--- src/rtl/jump_game_sequencer.sv ---
// jump_game_sequencer: game-flow controller for the obstacle game.
// It starts and stops the obstacle generator, issues jump requests to the
// jump datapath, counts cleared obstacles, detects collisions and runs the
// win "falling square" animation.
module jump_game_sequencer #(
  parameter logic [9:0] PLAYER_X   = 10'd100,
  parameter logic [9:0] PLAYER_W   = 10'd16,
  parameter logic [9:0] OBS_W      = 10'd16,
  parameter logic [9:0] OBS_H      = 10'd32,
  parameter logic [7:0] WIN_SCORE  = 8'd10,
  parameter logic [3:0] COOLDOWN   = 4'd4,
  parameter logic [5:0] FALL_TICKS = 6'd30
) (
  input  logic       clk,
  input  logic       reset,
  input  logic       tick,
  input  logic       btn,
  input  logic       jump_active,
  input  logic [9:0] height,
  input  logic [9:0] obs_x,
  input  logic       obs_wrap,
  output logic       jump_en,
  output logic       falling_sq,
  output logic       obs_run,
  output logic [7:0] score,
  output logic [2:0] state_o,
  output logic       win,
  output logic       lose
);

  localparam logic [2:0] S_IDLE     = 3'd0;
  localparam logic [2:0] S_PLAY     = 3'd1;
  localparam logic [2:0] S_WIN_FALL = 3'd2;
  localparam logic [2:0] S_WON      = 3'd3;
  localparam logic [2:0] S_LOST     = 3'd4;

  logic [2:0]  state, state_nx;
  logic [7:0]  score_nx;
  logic [3:0]  cooldown, cooldown_nx;
  logic [5:0]  fall_cnt, fall_cnt_nx;
  logic        btn_q;
  logic        rise;
  logic        jump_nx;
  logic        collision;
  logic [10:0] obs_right;
  logic [10:0] player_right;
  logic [7:0]  score_inc;

  // Button edge and collision geometry; widened to 11 bits so the sums never wrap.
  always_comb begin
    rise         = btn & ~btn_q;
    obs_right    = {1'b0, obs_x} + {1'b0, OBS_W};
    player_right = {1'b0, PLAYER_X} + {1'b0, PLAYER_W};
    collision    = (state == S_PLAY) &&
                   (obs_right > {1'b0, PLAYER_X}) &&
                   ({1'b0, obs_x} < player_right) &&
                   (height < OBS_H);
    score_inc    = score + 8'd1;
  end

  // Next-state, score, cooldown and animation counter.
  always_comb begin
    state_nx    = state;
    score_nx    = score;
    cooldown_nx = cooldown;
    fall_cnt_nx = fall_cnt;
    jump_nx     = 1'b0;
    case (state)
      S_IDLE: begin
        if (rise) begin
          state_nx    = S_PLAY;
          score_nx    = 8'd0;
          cooldown_nx = 4'd0;
        end
      end
      S_PLAY: begin
        // Collision outranks a same-cycle wrap: the obstacle was hit, not cleared.
        if (tick && collision) begin
          state_nx = S_LOST;
        end else if (obs_wrap) begin
          score_nx = score_inc;
          if (score_inc == WIN_SCORE) begin
            state_nx    = S_WIN_FALL;
            fall_cnt_nx = 6'd0;
          end
        end
        // A jump is only issued if we stay in PLAY, so the registered pulse
        // never shows up in another state. Blocked presses are dropped.
        if (rise && !jump_active && cooldown == 4'd0 && state_nx == S_PLAY) begin
          jump_nx     = 1'b1;
          cooldown_nx = COOLDOWN;
        end else if (tick && cooldown != 4'd0) begin
          cooldown_nx = cooldown - 4'd1;
        end
      end
      S_WIN_FALL: begin
        if (tick) begin
          if (fall_cnt == FALL_TICKS - 6'd1) state_nx = S_WON;
          else                               fall_cnt_nx = fall_cnt + 6'd1;
        end
      end
      S_WON: begin
        if (rise) state_nx = S_IDLE;
      end
      S_LOST: begin
        if (rise) state_nx = S_IDLE;
      end
      default: state_nx = S_IDLE;
    endcase
  end

  // State registers; btn_q resets high so a button held through reset is not a press.
  always_ff @(posedge clk) begin
    if (!reset) begin
      state    <= S_IDLE;
      score    <= 8'd0;
      cooldown <= 4'd0;
      fall_cnt <= 6'd0;
      jump_en  <= 1'b0;
      btn_q    <= 1'b1;
    end else begin
      state    <= state_nx;
      score    <= score_nx;
      cooldown <= cooldown_nx;
      fall_cnt <= fall_cnt_nx;
      jump_en  <= jump_nx;
      btn_q    <= btn;
    end
  end

  // Status outputs decoded straight from the state register.
  always_comb begin
    state_o    = state;
    obs_run    = (state == S_PLAY);
    falling_sq = (state == S_WIN_FALL);
    win        = (state == S_WON);
    lose       = (state == S_LOST);
  end

endmodule

--- config.mk ---
export PLATFORM = asap7
export DESIGN_NAME = jump_game_sequencer
export DESIGN_NICKNAME = d
export VERILOG_FILES = /design/src/rtl/jump_game_sequencer.sv
export SDC_FILE = /design/constraint.sdc
export NUM_CORES = 1
export LEC_CHECK = 0
export BUFFER_PORTS_ARGS = -buffer_cell BUFx3_ASAP7_75t_R
export CAP_MARGIN = 20
export CORE_ASPECT_RATIO = 1.75
export CORE_MARGIN = 1
export CORE_UTILIZATION = 40
export CORNER = BC
export DETAILED_ROUTE_END_ITERATION = 6
export GPL_TIMING_DRIVEN = 0
export SLEW_MARGIN = 10
export SYNTH_ARGS = -nofsm -noshare
export SYNTH_HDL_FRONTEND = slang
export SYNTH_SLANG_ARGS = --single-unit
--- constraint.sdc ---
# times in ps, capacitances in fF
create_clock -name clk -period 310 [get_ports clk]
set_input_delay 46.5 -clock clk [delete_from_list [all_inputs] [get_ports clk]]
set_output_delay 46.5 -clock clk [all_outputs]
set_load 1 [all_outputs]
==> summary.txt <==
Status
  • Outcome: finished clean

Placed design
  • Dpl hpwl: 402 um
  • Placed Cells: 293
  • Port-buffer cells: 36
  • Gpl congestion: 0.517

STA
  • Final setup violation count: 0
  • Setup Total Neg Slack: 0 ps
  • Worst-margin pin slew: 39.8 ps
  • Clk_skew: 2.90 ps
  • Fmax: 4180 MHz
  • Worst relative slew slack: 0.876
  • Hold Vio Cnt, Final: 0
  • RSZ-0062 raised after global routing: false
  • Crit path time final: 239 ps
  • Final Slew Violations: 0
  • Fin crit share: 0.771

Routing
  • M3 WL post-DR: 269 um
  • Post-route ant nets: 0
  • M2 wire length: 158 um
  • Via-to-Cell Ratio: 6.14
  • TritonRoute pass-1 iters: 2
  • M4 Wirelength: 30 um
  • Wirelength per Cell: 1.64 um
  • DRC viols: 0
  • Via count: 1825
  • Wirelength, routed: 488 um
  • DRT iter0 DRCs: 52

Synth
  • Async SR Flop Fraction: 0
  • Ys flop type: DFFHQNx1
  • Synth Instances: 187
  • Synth unique cells: 30
  • Adder-Cell Fraction of Synth Area: 0
  • Fraction of the mapped netlist area in simple logic gates: 0.347
  • Largest family of logic cells by synthesized area: simple AND/OR/NAND/NOR gates
  • Largest area contributor in the netlist: DFFHQNx1
  • Compound-Gate Fraction of Synth Area: 0.233
  • Top post-synthesis cells by area: DFFHQNx1, AND3x1, OA21x2
  • Post-synthesis sequential area ratio: 0.307
  • Post-Syn Nets: 213
  • Post-Syn Area per Cell: 0.117 sq um
  • Xor/xnor share of the synthesized area: 0.0147
  • Yosys reg bits: 23
  • Mapped Area: 21.8 sq um
  • Top cell type's share of synthesized area: 0.307
  • Yosys warnings: 1

Critical path
  • CP arrival: 268 ps
  • CP most frequent cell: OA211x2
  • Worst path required time: 339 ps
  • Delay of the slowest cell on the worst path: 54 ps
  • Crit-path leading delay family: simple AND/OR/NAND/NOR gates
  • CP Cell Sequence: OR5x1 -> NOR3x1 -> OA211x2 -> OA211x2 -> BUFx6f -> AND5x1 -> OA31x2
  • Critical path class: reg -> reg
  • Crit start category: register
  • Worst Setup End Kind: register
  • Max FO, Critical Path: 10
  • Crit-path slowest cell: DFFHQNx1
  • Buffers & Inverters on Critical Path: 1

CTS
  • CTS clk-pin slew, worst paths: 31 ps
  • Htree depth: 1
  • Clock Latency Late Sink: 36 ps
  • Clock Sinks: 23
  • CTS tree: built
  • Clk buf depth: 2
  • Post-CTS sizing: 0
  • Cts-stage hold buffer count: 0
  • Clock root buffer: BUFx2
  • Cts bufs inserted: 3
  • Post-CTS Setup Bufs: 0

Die
  • Site Rows: 35
  • Die area: 89.3 sq um
  • Die width: 7.58 um
  • Initial Utilization: 0.419
  • I/O pin count: 42
  • Die Y: 11.8 um
  • Placeable Area: 52.1 sq um

Pwr
  • Static leakage: 18.5 nW
  • P_sw: 0.107 mW
  • Power Dens Cells: 11700 nW/um^2
  • Final Power: 0.322 mW
  • VDD IR max: 6760 uV
  • Sw frac: 0.330
  • Combinational power share: 0.387
  • Register share of total power: 0.389
  • Internal power: 0.216 mW
  • Clock power share: 0.223

Job
  • Max-cap violations: 0

Cells and area
  • Share of layout cells above drive strength 1: 0.410
  • Ant diodes: 0
  • Finished Layout Cells: 297
  • Layout area overhead: 25.9%
  • Nets@finish: 254

Hold path
  • Hold WC Path Type: in -> reg

Global routing
  • Vias in the first global route: 1903
  • Largest net degree at the start of global routing: 14
  • Global-route wire length before repair: 804 um
  • Overall Global Routing Usage: 0.0685
  • Gr ovfl total: 0
-- worst paths after layout --
| path | cells after the start | slack [ps] | from | to |
|---|---|---|---|---|
| setup / recovery | 7 | 71 | score[2] | fall_cnt[2] |
| hold / removal | 2 | 24 | btn | btn_q |
| setup reg to reg | 7 | 71 | score[2] | fall_cnt[2] |
| hold reg to reg | 2 | 50 | fall_cnt[5] | fall_cnt[5] |
-- worst reg2reg max path: cells and delay by family, from the launching register on --
kind            cells  stage delay, ps
buf+inv             1              17
compound gates      3              66
simple gates        3              95
flops               1              54
-- metrics by stage --
step	hold WS [ps]	utilization	worst slack, ps	instance area [sq um]
after CTS	23.5	0.528	71.2	27.5
after detailed placement	49.1	0.519	57.2	27.0
after global routing	22.7	0.528	64.9	27.5
after global placement	48.2	0.519	58.0	27.0
after floorplan	46.7	-	76.4	21.8
final	23.8	0.528	70.9	27.5
-- layer usage --
| metal | global-route usage | share of wire | vias up |
|---|---|---|---|
| M1 | - | - | 743 |
| M2 | 0.118 | 0.32 | 977 |
| M3 | 0.166 | 0.55 | 80 |
| M4 | 0.0179 | 0.061 | 25 |
| M5 | 0.0239 | 0.061 | 0 |
| M6 | 0 | 0 | 0 |
| M7 | 0 | 0 | - |
-- cell type report --
type                    count  area [sq um]
well taps                  70          2.04
clock buffers               4         0.452
fillers                   314          24.6
inverters                  30          1.40
multi-input cells         127          13.0
plain buffers               7         0.744
flip-flops and latches     23          6.71
repair buffers             36          3.15
-- power groups by stage --
stage	Sequential [mW]	Combinational, mW	Clock (mW)
finish	0.125	0.125	0.0720
global route	0.126	0.131	0.0745
CTS	0.125	0.126	0.0721
detailed placement	0.130	0.125	0
global placement	0.130	0.123	0
floorplan	0.129	0.0947	0
-- flip-flops by register name, indices dropped and copies added (netlist names) --
signal    flops
fall_cnt      6
score         8
state_o       3
cooldown      4
jump_en       1
btn_q         1
-- cells by family (layout without fill, tap and decap cells) --
kind of cell / after synthesis / count (layout)
DFF: 23 / 23
buffers and inverters: 37 / 77
AOI/OAI and AO/OA: 46 / 46
and+or+nand+nor: 79 / 79
xor gates and xnor gates: 2 / 2
-- synthesized netlist by cell type, drive strengths merged, types with 2 or more instances --
| cell | instances |
|---|---|
| DFFHQN | 23 |
| OR3 | 6 |
| AND4 | 13 |
| NOR3 | 3 |
| OAI21 | 4 |
| OR4 | 3 |
| AO32 | 2 |
| NAND2 | 10 |
| AO21 | 8 |
| AND2 | 5 |
| XNOR2 | 2 |
| INV | 30 |
| BUF | 7 |
| OR5 | 4 |
| OA211 | 10 |
| AOI21 | 5 |
| OR2 | 7 |
| NOR2 | 7 |
| AND3 | 20 |
| OA21 | 14 |
-- cell usage in the layout, fill, tap and decap left out, types with 2 or more instances in the layout --
cell and count:
BUFx3 37, INVx1 27, DFFHQNx1 23, AND3x1 20, OA21x2 14, NAND2x1 10
AND4x1 10, OA211x2 10, AO21x1 8, NOR2x1 7, OR2x2 7, OR3x1 6
BUFx2 6, AOI21x1 5, AND2x2 5, OR5x1 4, OAI21x1 4, BUFx6f 3
NOR3x1 3, AND4x2 3, INVx2 2, OR4x1 2, XNOR2x2 2, AO32x1 2
(Power assumes the default switching activity.)
